[src/rtl/adder_share_arbiter.sv]
// Shares one external 4-bit adder between NUM_REQ requesters: round-robin grant,
// one operation in flight, result returned over a valid/ready channel.
// Optional ADDER_SHARE_STATS_EN adds saturating grant_cnt / busy_cnt outputs.
module adder_share_arbiter #(
    parameter int NUM_REQ   = 4,
    parameter int ID_W      = 2,
    parameter int ADDER_LAT = 1
) (
    input  logic                 clk,
    input  logic                 rst,
    input  logic [NUM_REQ-1:0]   req_valid,
    input  logic [4*NUM_REQ-1:0] req_a,
    input  logic [4*NUM_REQ-1:0] req_b,
    output logic [NUM_REQ-1:0]   req_ready,
    output logic [3:0]           add_a,
    output logic [3:0]           add_b,
    input  logic [3:0]           add_sum,
    input  logic                 add_cout,
    output logic                 rsp_valid,
    input  logic                 rsp_ready,
    output logic [ID_W-1:0]      rsp_id,
    output logic [3:0]           rsp_sum,
    output logic                 rsp_cout
`ifdef ADDER_SHARE_STATS_EN
    ,
    output logic [15:0]          grant_cnt,
    output logic [15:0]          busy_cnt
`endif
);

    localparam int CNT_W = (ADDER_LAT < 1) ? 1 : $clog2(ADDER_LAT + 1);

    typedef enum logic [1:0] {
        IDLE = 2'd0,
        BUSY = 2'd1,
        RESP = 2'd2
    } state_t;

    state_t           state_q, state_d;
    logic [ID_W-1:0]  rr_ptr_q, rr_ptr_d;
    logic [CNT_W-1:0] cnt_q, cnt_d;
    logic [3:0]       opa_q, opa_d;
    logic [3:0]       opb_q, opb_d;
    logic [ID_W-1:0]  id_q, id_d;
    logic             rsp_valid_q, rsp_valid_d;
    logic [ID_W-1:0]  rsp_id_q, rsp_id_d;
    logic [3:0]       rsp_sum_q, rsp_sum_d;
    logic             rsp_cout_q, rsp_cout_d;

    // Rotate the valid vector so bit k is requester (rr_ptr + k) mod NUM_REQ;
    // the lowest set bit is then the round-robin winner.
    logic [2*NUM_REQ-1:0] vv;
    logic [NUM_REQ-1:0]   rot;
    logic [ID_W-1:0]      off;
    logic [ID_W:0]        idx_sum;
    logic [ID_W-1:0]      grant_idx;
    logic                 grant_vld;
    logic [NUM_REQ-1:0]   grant_oh;

    assign vv  = {req_valid, req_valid} >> rr_ptr_q;
    assign rot = vv[NUM_REQ-1:0];

    always_comb begin
        off = '0;
        for (int k = NUM_REQ - 1; k >= 0; k--) begin
            if (rot[k]) off = ID_W'(k);
        end
    end

    assign grant_vld = |rot;
    assign idx_sum   = {1'b0, rr_ptr_q} + {1'b0, off};
    assign grant_idx = (idx_sum >= (ID_W+1)'(NUM_REQ))
                       ? ID_W'(idx_sum - (ID_W+1)'(NUM_REQ))
                       : ID_W'(idx_sum);
    assign grant_oh  = NUM_REQ'(1) << grant_idx;

    // Grant is offered combinationally, only while idle and out of reset.
    assign req_ready = (state_q == IDLE && !rst && grant_vld) ? grant_oh : '0;

    assign add_a = (state_q == BUSY) ? opa_q : 4'd0;
    assign add_b = (state_q == BUSY) ? opb_q : 4'd0;

    always_comb begin
        state_d     = state_q;
        rr_ptr_d    = rr_ptr_q;
        cnt_d       = cnt_q;
        opa_d       = opa_q;
        opb_d       = opb_q;
        id_d        = id_q;
        rsp_valid_d = rsp_valid_q;
        rsp_id_d    = rsp_id_q;
        rsp_sum_d   = rsp_sum_q;
        rsp_cout_d  = rsp_cout_q;
        unique case (state_q)
            IDLE: begin
                if (grant_vld) begin
                    opa_d   = req_a[4*grant_idx +: 4];
                    opb_d   = req_b[4*grant_idx +: 4];
                    id_d    = grant_idx;
                    cnt_d   = CNT_W'(ADDER_LAT);
                    state_d = BUSY;
                end
            end
            BUSY: begin
                if (cnt_q == '0) begin
                    rsp_valid_d = 1'b1;
                    rsp_id_d    = id_q;
                    rsp_sum_d   = add_sum;
                    rsp_cout_d  = add_cout;
                    state_d     = RESP;
                end else begin
                    cnt_d = cnt_q - 1'b1;
                end
            end
            RESP: begin
                if (rsp_ready) begin
                    rsp_valid_d = 1'b0;
                    rr_ptr_d    = (rsp_id_q == ID_W'(NUM_REQ - 1)) ? '0
                                  : ID_W'(rsp_id_q + 1'b1);
                    state_d     = IDLE;
                end
            end
            default: state_d = IDLE;
        endcase
    end

    always_ff @(posedge clk) begin
        if (rst) begin
            state_q     <= IDLE;
            rr_ptr_q    <= '0;
            cnt_q       <= '0;
            opa_q       <= '0;
            opb_q       <= '0;
            id_q        <= '0;
            rsp_valid_q <= 1'b0;
            rsp_id_q    <= '0;
            rsp_sum_q   <= '0;
            rsp_cout_q  <= 1'b0;
        end else begin
            state_q     <= state_d;
            rr_ptr_q    <= rr_ptr_d;
            cnt_q       <= cnt_d;
            opa_q       <= opa_d;
            opb_q       <= opb_d;
            id_q        <= id_d;
            rsp_valid_q <= rsp_valid_d;
            rsp_id_q    <= rsp_id_d;
            rsp_sum_q   <= rsp_sum_d;
            rsp_cout_q  <= rsp_cout_d;
        end
    end

    assign rsp_valid = rsp_valid_q;
    assign rsp_id    = rsp_id_q;
    assign rsp_sum   = rsp_sum_q;
    assign rsp_cout  = rsp_cout_q;

`ifdef ADDER_SHARE_STATS_EN
    logic [15:0] grant_cnt_q, busy_cnt_q;

    always_ff @(posedge clk) begin
        if (rst) begin
            grant_cnt_q <= '0;
            busy_cnt_q  <= '0;
        end else begin
            if (|(req_valid & req_ready) && grant_cnt_q != 16'hFFFF)
                grant_cnt_q <= grant_cnt_q + 16'd1;
            if (state_q != IDLE && busy_cnt_q != 16'hFFFF)
                busy_cnt_q <= busy_cnt_q + 16'd1;
        end
    end

    assign grant_cnt = grant_cnt_q;
    assign busy_cnt  = busy_cnt_q;
`endif

endmodule
[config.mk]
export PLATFORM = ihp-sg13g2
export DESIGN_NAME = adder_share_arbiter
export DESIGN_NICKNAME = d
export VERILOG_FILES = /design/src/rtl/adder_share_arbiter.sv
export SDC_FILE = /design/constraint.sdc
export NUM_CORES = 1
export LEC_CHECK = 0
export ABC_AREA = 1
export BUFFER_PORTS_ARGS = -buffer_cell sg13g2_buf_4
export CAP_MARGIN = 20
export CORE_MARGIN = 25
export CORE_UTILIZATION = 45
export DETAILED_ROUTE_END_ITERATION = 10
export PLACE_DENSITY_LB_ADDON = 0.25
export RECOVER_POWER = 25
export SYNTH_ARGS = -nofsm -noshare
export SYNTH_HDL_FRONTEND = slang
export SYNTH_SLANG_ARGS = --single-unit
export TNS_END_PERCENT = 50
[constraint.sdc]
create_clock -name clk -period 3.3 [get_ports clk]
set_clock_uncertainty 0.1 [all_clocks]
set_input_delay 0.165 -clock clk [delete_from_list [all_inputs] [get_ports clk]]
set_output_delay 0.165 -clock clk [all_outputs]
set_load 0.01 [all_outputs]
==> impl_metrics.toml, run 1 <==
[sta]
post-route-period-util_pct = 59.0
clock.fmax_mhz = 513
period_needed_ns = 1.95
setup_viol = 0
maxSlewHeadroom_pct = 87.7
maxSlewViolCount = 0
drv_fanout = 0
rsz0062_at_grt = "no"
fin_tns_setup_ns = 0
worst_pin_slew_ns = 0.309
hold_viol_final = 0

[finish]
drive_gt1_share_pct = 24.5
final_cell_mix = "60 x buf_4, 54 x nand2_1, 33 x nand3_1"
seqCellArea_mm2 = 0.00113
final_nets = 371
stdcell_count = 326
multi_input_area_mm2 = 0.00146
fillerInstances = 347
antennaDiodeCount = 0
synthToLayoutAreaGrowth_pct = 36.2
post-route-util_pct = 65.7
layout_commonest_cell = "buf_4"

[logic_synthesis]
syn_area_per_cell_um2 = 12.6
seq_area_frac_synth_pct = 38.8
synth_cell_types = 21
syn-cell-area_mm2 = 0.00290
netlist_instances = 230
ys_seq_elements = 23
synth_warnings = 1
synth_top_area_share_pct = 38.8
yosysTopAreaCell = "dfrbpq_1"
yosys-top-cells-area = "dfrbpq_1 39%, nand2_1 14%, nand3_1 10%"

[clocking]
cts_resized = 0
cts_setup_buffers = 0
clk_latency_ns = 0.19
clockBufferDepth = 2
ctsHtreeMaxLevel = 2
cts_sinks = 23
clkTransAtPathRegs_ns = 0.05
cts_root_buf = "buf_4"
hold_buffers = 0
cts_buffers = 5
tritoncts = "done"

[setup_path]
cp_max_fo = 8
cp-start-kind = "flip-flop"
cp.arrival_ns = 1.92
required_ns = 3.27
critPathKind = "reg2reg"
worst_setup_path_end_kind = "flip-flop"

[placed_design]
dp_hpwl_um = 5890
dp.cells = 320
place.gp.congestion = 0.577
io_buffers = 63

[floorplan]
initial_core_util_pct = 48.2
coreArea_mm2 = 0.00602
die_w_um = 130
die_h_um = 130
die_area_mm2 = 0.0170
num_rows = 20
ioPinCount = 64
taps = 0

[detailed_routing]
drtAntennaViolNets = 0
route.detailed.drc = 0
vias = 1613
via_per_inst = 4.95
first_iter_violations = 40
routed_wirelength_um = 6770
first_pass_iters = 5
wl_per_cell_um = 20.8

[global_routing]
grt_pass1_wl_um = 11000
grt_use_total_pct = 5.61
metal4_usage_pct = 0
metal2_usage_pct = 12.7
grt_max_degree = 9
antenna_found_initial = 0
overflow = 0
grt-busiest-layer = "Metal2"
first_global_vias = 1792
metal3_usage_pct = 10.0

[outcome]
status = "finished clean"

[worst_hold_path]
hp-class = "in2reg"

[power]
irDropWorstVdd_mv = 2.76
p_leak_nw = 149
power.density_mw_per_mm2 = 257

[job]
cap_violations = 0
## cell families after synthesis
group | after synthesis | share of synthesized area [%]
AO/OA/AOI/OAI | 34 | 10.6
flip-flops | 23 | 38.8
other | 1 | 0.250
buffers and inverters | 34 | 10.5
XOR/XNOR | 1 | 0.500
AND/OR/NAND/NOR | 137 | 39.3
## cell type report
type	instances	area share (%)
multi-input combinational	172	37.0
tie	23	4.22
timing repair buffer	76	24.4
clock inverter	1	0.138
sequential	23	28.5
inverter	26	3.90
clock buffer	5	1.83
## synth_stat cells (all sizes together)
master / instances
dlygate4sd2: 1
xnor2: 1
nand2b: 3
dfrbpq: 23
nand3: 33
buf: 7
nor3: 3
nor2: 22
inv: 26
a21oi: 21
nor2b: 8
o21ai: 13
nand2: 68
tiehi: 1
## routing by layer
layer | up-vias | routed length, um
Metal1 | 920 | -
Metal2 | 680 | 3410
Metal3 | 13 | 3310
Metal4 | 0 | 50
Metal5 | - | 0
## flip-flops by register name, indices dropped and copies added, names as in the netlist
signal / flops
rsp_valid: 1
opb_q: 4
state_q: 2
opa_q: 4
rr_ptr_q: 2
cnt_q: 1
rsp_cout: 1
rsp_id: 2
rsp_sum: 4
id_q: 2
## worst max-delay path, cell delays in order (launching register included)
cell and delay (ns):
dfrbpq_1 0.23, buf_1 0.18, nand3_1 0.13, nand2_2 0.07, nand2_2 0.06, nand2_2 0.04, nand3_1 0.17, nand2_2 0.10
buf_1 0.15, buf_1 0.18, buf_1 0.18, nand3_1 0.11, nand2_1 0.05, nor2_1 0.03, nor2b_1 0.05
## through the flow
step	hold slack [ns]	power, mW	worst slack, ns	area [um2]
3_3_place_gp	0.179	0.918	1.44	3920
4_1_cts	0.0779	1.04	1.37	4000
2_1_floorplan	0.190	0.785	1.95	3060
3_5_place_dp	0.180	0.927	1.38	3920
6_report	0.0830	1.02	1.35	3960
5_1_grt	0.0783	1.09	1.12	3960
## final timing paths
kind,slack [ns],cells after the start,from,end
hold / removal,0.08,3,add_sum[0],rsp_sum[0]
setup / recovery,1.35,14,rr_ptr_q[1],opa_q[1]
setup reg to reg,1.35,14,rr_ptr_q[1],opa_q[1]
hold reg to reg,0.19,2,rsp_sum[2],rsp_sum[2]
## report_power, final
part | switching (mW) | total, mW | internal (mW)
sequential | 0.0245 | 0.519 | 0.494
combinational | 0.219 | 0.383 | 0.164
clock | 0.0580 | 0.115 | 0.0567
No activity file was read; power rests on OpenSTA's default activity.
==> inputs of run 2 (changes only) <==
Clock period 3.3 ns to 1.7 ns, I/O delays scaled along.
==> run 2 against run 1 <==
Effect of this change: power is 100% higher; clock power rose by 90%; first-iteration DRC count up 110%; critical path type is now reg2out; largest power group unchanged.
==> impl_metrics.toml, run 2 (synthesis results as in run 1) <==
[floorplan]
initial_core_util_pct = 48.2
ioPinCount = 64
num_rows = 20
coreArea_mm2 = 0.00602
die_w_um = 130
taps = 0
die_area_mm2 = 0.0170
die_h_um = 130

[finish]
layout_commonest_cell = "buf_4"
antennaDiodeCount = 0
post-route-util_pct = 68.5
final_cell_mix = "60 x buf_4, 50 x nand2_1, 33 x nand3_1"
synthToLayoutAreaGrowth_pct = 42.1
drive_gt1_share_pct = 28.8
post-route-cell-area_mm2 = 0.00412
final_nets = 382

[worst_hold_path]
hp-class = "in2reg"

[sta]
maxSlewViolCount = 0
setup_viol = 0
setup_slack_ns = 0.101
period_needed_ns = 1.60
maxSlewHeadroom_pct = 88.3
post-route-period-util_pct = 94.1
hold_viol_final = 0
clock.fmax_mhz = 625
drv_fanout = 0
rsz0062_at_grt = "yes"
worst_pin_slew_ns = 0.294

[global_routing]
grt_use_total_pct = 5.61
antenna_found_initial = 0
grt_pass1_wl_um = 11000
overflow = 0
grt_max_degree = 9
first_global_vias = 1750

[clocking]
clk_latency_ns = 0.18
cts_buffers = 5
ctsHtreeMaxLevel = 2
clockBufferDepth = 2
cts_sinks = 23
tritoncts = "done"
clkTransAtPathRegs_ns = 0.04
cts_root_buf = "buf_4"

[placed_design]
dp_worst_setup_slack_ns = 0.0870
place.gp.congestion = 0.583
dp_hpwl_um = 5960
io_buffers = 63
placed_area_mm2 = 0.00393

[setup_path]
cpMostUsedCell = "nand2_1"
cp-start-kind = "flip-flop"
worst_setup_path_end_kind = "output port"
cp.arrival_ns = 1.41
cp_max_fo = 8
cpMaxStageDelayCell = "dfrbpq_2"
critPathKind = "reg2out"
slowest_delay_ns = 0.24
required_ns = 1.51
crit_chain = "inv_4, nand2_1, nand2_1, nand2_1, nand2_2, nor2_2, nand3_1, nand2_2, nand2_1, nand2_2, buf_8, nand2_1, nor2_2, buf_4"

[outcome]
status = "finished clean"

[power]
p_leak_nw = 141
power.density_mw_per_mm2 = 493
irDropWorstVdd_mv = 3.63
p_total_mw = 2.03

[detailed_routing]
first_iter_violations = 85
drtAntennaViolNets = 0
wl_per_cell_um = 20.9
vias = 1665
first_pass_iters = 4
routed_wirelength_um = 7050
route.detailed.drc = 0
via_per_inst = 4.94

[job]
cap_violations = 0
run 2: changes by cell type in the layout (fill, tap and decap cells not counted), sizes merged:
cell,previous run,this run
dlygate4sd3,0,2
buf,79,89
dlygate4sd2,2,1
run 2: path summary, 6_finish.rpt:
| check | cells after the start | startpoint | slack [ns] | endpoint |
|---|---|---|---|---|
| max | 14 | rr_ptr_q[0] | 0.10 | req_ready[0] |
| max reg2reg | 16 | rr_ptr_q[0] | 0.15 | opb_q[2] |
| min reg2reg | 2 | rsp_sum[2] | 0.19 | rsp_sum[2] |
| min | 3 | rst | 0.005 | opb_q[0] |
run 2: area by class of cell:
class	instances	area, um2
fill	342	1900
multi-input combinational	172	1500
sequential	23	1130
timing repair buffer	87	1100
tie	23	167
inverter	26	156
clock buffer	5	72.6
clock inverter	1	5.44
run 2: per-layer routing:
metal,up-vias,GRT usage (%),routed length (um)
Metal1,946,-,-
Metal5,-,0,0
Metal3,21,9.88,3360
Metal4,0,0,122
Metal2,698,12.9,3570
run 2: stage by stage:
| step | hold slack [ns] | std cells | TNS (ns) |
|---|---|---|---|
| floorplan | 0.121 | 252 | 0 |
| global placement | 0.179 | 321 | 0 |
| detailed placement | 0.182 | 321 | 0 |
| CTS | 0.00223 | 331 | 0 |
| global route | 0.00222 | 337 | -0.188 |
| finish | 0.00485 | 337 | 0 |
run 2: worst max-delay path, delay by kind of cell (launching register included):
kind,cells,cell delay (ns)
and+or+nand+nor,11,0.76
DFF,1,0.24
buffers and inverters,3,0.24
run 2: what timing repair did:
action                                  in CTS  in global routing
hold buffers                                 2                  0
pin swaps                                    0                  6
hold endpoints to repair                     2                  0
endpoints found under the setup margin       4                 11
setup buffers                                2                  6
resized for setup                            2                 14
run 2: power by group:
part	switching (mW)	internal, mW	total, mW
clock network	0.108	0.110	0.218
logic	0.446	0.362	0.808
registers	0.0484	0.961	1.01
total	0.602	1.43	2.03
==> inputs of run 3 (changes only) <==
Settings changed: CORE_UTILIZATION 45 to 46.
==> run 3 against run 2 <==
Effect of this change: critical path depth is 1 higher; via count down 0.24%; sequential share of layout area increased by 0.073 points; critical endpoint unchanged; combinational power decreased by 2%; fmax rose by 0.76%; non-clock buffer count fell by 3.
==> impl_metrics.toml, run 3 (synthesis results as in run 1) <==
[sta]
worst_pin_slew_ns = 0.330
fin_tns_setup_ns = 0
period_needed_ns = 1.59
post-route-period-util_pct = 93.4
maxSlewViolCount = 0
drv_fanout = 0
setup_viol = 0
clock.fmax_mhz = 630
hold_viol_final = 0
rsz0062_at_grt = "yes"
maxSlewHeadroom_pct = 86.8

[global_routing]
antenna_found_initial = 0
overflow = 0
first_global_vias = 1731
grt_max_degree = 9
grt_use_total_pct = 6.21
grt_pass1_wl_um = 11200

[setup_path]
cp_max_fo = 7
reg2reg_depth = 16
crit_chain = "inv_4, nand2_1, nand3_1, nand2_2, nand2_2, nand2_2, nand3_1, buf_4, inv_1, nand2_2, nand2_2, buf_8, nand2_1, nor2_2, buf_4"
cp_top_family = "simple AND/OR/NAND/NOR gates"
worst_setup_path_end_kind = "output port"
cp-start-kind = "flip-flop"
cpMaxStageDelayCell = "dfrbpq_2"
crit_cells = 15
critPathKind = "reg2out"
cpMostUsedCell = "nand2_2"
slowest_delay_ns = 0.24
required_ns = 1.51
path_buf_inv = 5
cp.arrival_ns = 1.40

[power]
p_int_mw = 1.42
pwr-share-seq_pct = 49.7
p_leak_nw = 136
comb_power_share_pct = 39.1
netSwitchingFraction_pct = 30.0
p_total_mw = 2.03
irDropWorstVdd_mv = 6.16
switchingPower_mw = 0.610
clockPowerShare_pct = 11.2
power.density_mw_per_mm2 = 494

[placed_design]
io_buffers = 63
place.gp.congestion = 0.551
dp_hpwl_um = 5930

[floorplan]
die_w_um = 129
coreArea_mm2 = 0.00595
num_rows = 20
die_area_mm2 = 0.0168
taps = 0
ioPinCount = 64
die_h_um = 129
initial_core_util_pct = 48.8

[job]
cap_violations = 0

[clocking]
cts_root_buf = "buf_4"
cts_sinks = 23
cts_buffers = 5
clkTransAtPathRegs_ns = 0.04
clockBufferDepth = 2
tritoncts = "done"
clk_latency_ns = 0.19
ctsHtreeMaxLevel = 2

[worst_hold_path]
worstHoldPathCells = 3
hp-class = "in2reg"

[detailed_routing]
routed_wirelength_um = 7160
first_pass_iters = 4
via_per_inst = 4.97
wl_per_cell_um = 21.4
first_iter_violations = 69
vias = 1661
drtAntennaViolNets = 0
route.detailed.drc = 0

[finish]
final_cell_mix = "62 x buf_4, 50 x nand2_1, 33 x nand3_1"
layout_commonest_cell = "buf_4"
antennaDiodeCount = 0
drive_gt1_share_pct = 28.7
fillerInstances = 340
final_nets = 379
synthToLayoutAreaGrowth_pct = 41.7

[outcome]
status = "finished clean"
==> run 3: routing by layer <==
layer / up-vias / wire length, um / track usage, %
Metal1: 938 / - / -
Metal2: 694 / 3810 / 15.5
Metal3: 29 / 3200 / 9.93
Metal4: 0 / 150 / 0
Metal5: - / 0 / 0
==> run 3: power by group through the flow <==
| stage | Clock [mW] | Sequential [mW] | Combinational [mW] |
|---|---|---|---|
| after floorplan | 0 | 1.02 | 0.507 |
| after global placement | 0 | 1.02 | 0.771 |
| after detailed placement | 0 | 1.02 | 0.781 |
| after CTS | 0.231 | 1.01 | 0.799 |
| after global routing | 0.249 | 1.02 | 0.903 |
| final | 0.227 | 1.01 | 0.794 |
==> run 3: layout make-up <==
cell class | instances | area [um2] | area share (%)
inverter | 26 | 156 | 3.79
clock buffer | 5 | 72.6 | 1.76
multi-input combinational | 172 | 1490 | 36.3
sequential | 23 | 1130 | 27.5
tie | 23 | 167 | 4.06
timing repair buffer | 84 | 1090 | 26.5
clock inverter | 1 | 5.44 | 0.132
==> run 3: worst paths after layout <==
check,end,start,slack [ns]
hold reg to reg,rsp_sum[3],rsp_sum[3],0.19
setup / recovery,req_ready[0],rr_ptr_q[0],0.11
setup reg to reg,opb_q[1],rr_ptr_q[0],0.19
hold / removal,rsp_sum[3],add_sum[3],0.008
==> run 3: worst register-to-register path, delay by kind of cell, from the launching register on <==
kind,cells,stage delay (ns)
flops,1,0.24
buf+inv,4,0.32
simple gates,12,0.74
==> run 3: repair_timing <==
item | in CTS | in global routing
gates resized for setup | 3 | 13
setup buffers | 2 | 2
endpoints found under the hold margin | 5 | 0
pin swaps | 1 | 1
hold buffers | 4 | 0
setup endpoints to repair | 3 | 12
==> run 3: metrics by stage <==
| stage | cell area [um2] | util (%) | cells | worst slack [ns] | hold slack, ns |
|---|---|---|---|---|---|
| 6_report | 4110 | 69.1 | 334 | 0.113 | 0.00790 |
| 3_5_place_dp | 3920 | 65.9 | 320 | 0.0539 | 0.181 |
| 4_1_cts | 4090 | 68.7 | 332 | 0.00793 | 0.00521 |
| 5_1_grt | 4110 | 69.1 | 334 | -0.0427 | 0.00680 |
| 3_3_place_gp | 3920 | 65.9 | 320 | 0.111 | 0.178 |
| 2_1_floorplan | 3060 | - | 252 | 0.387 | 0.121 |
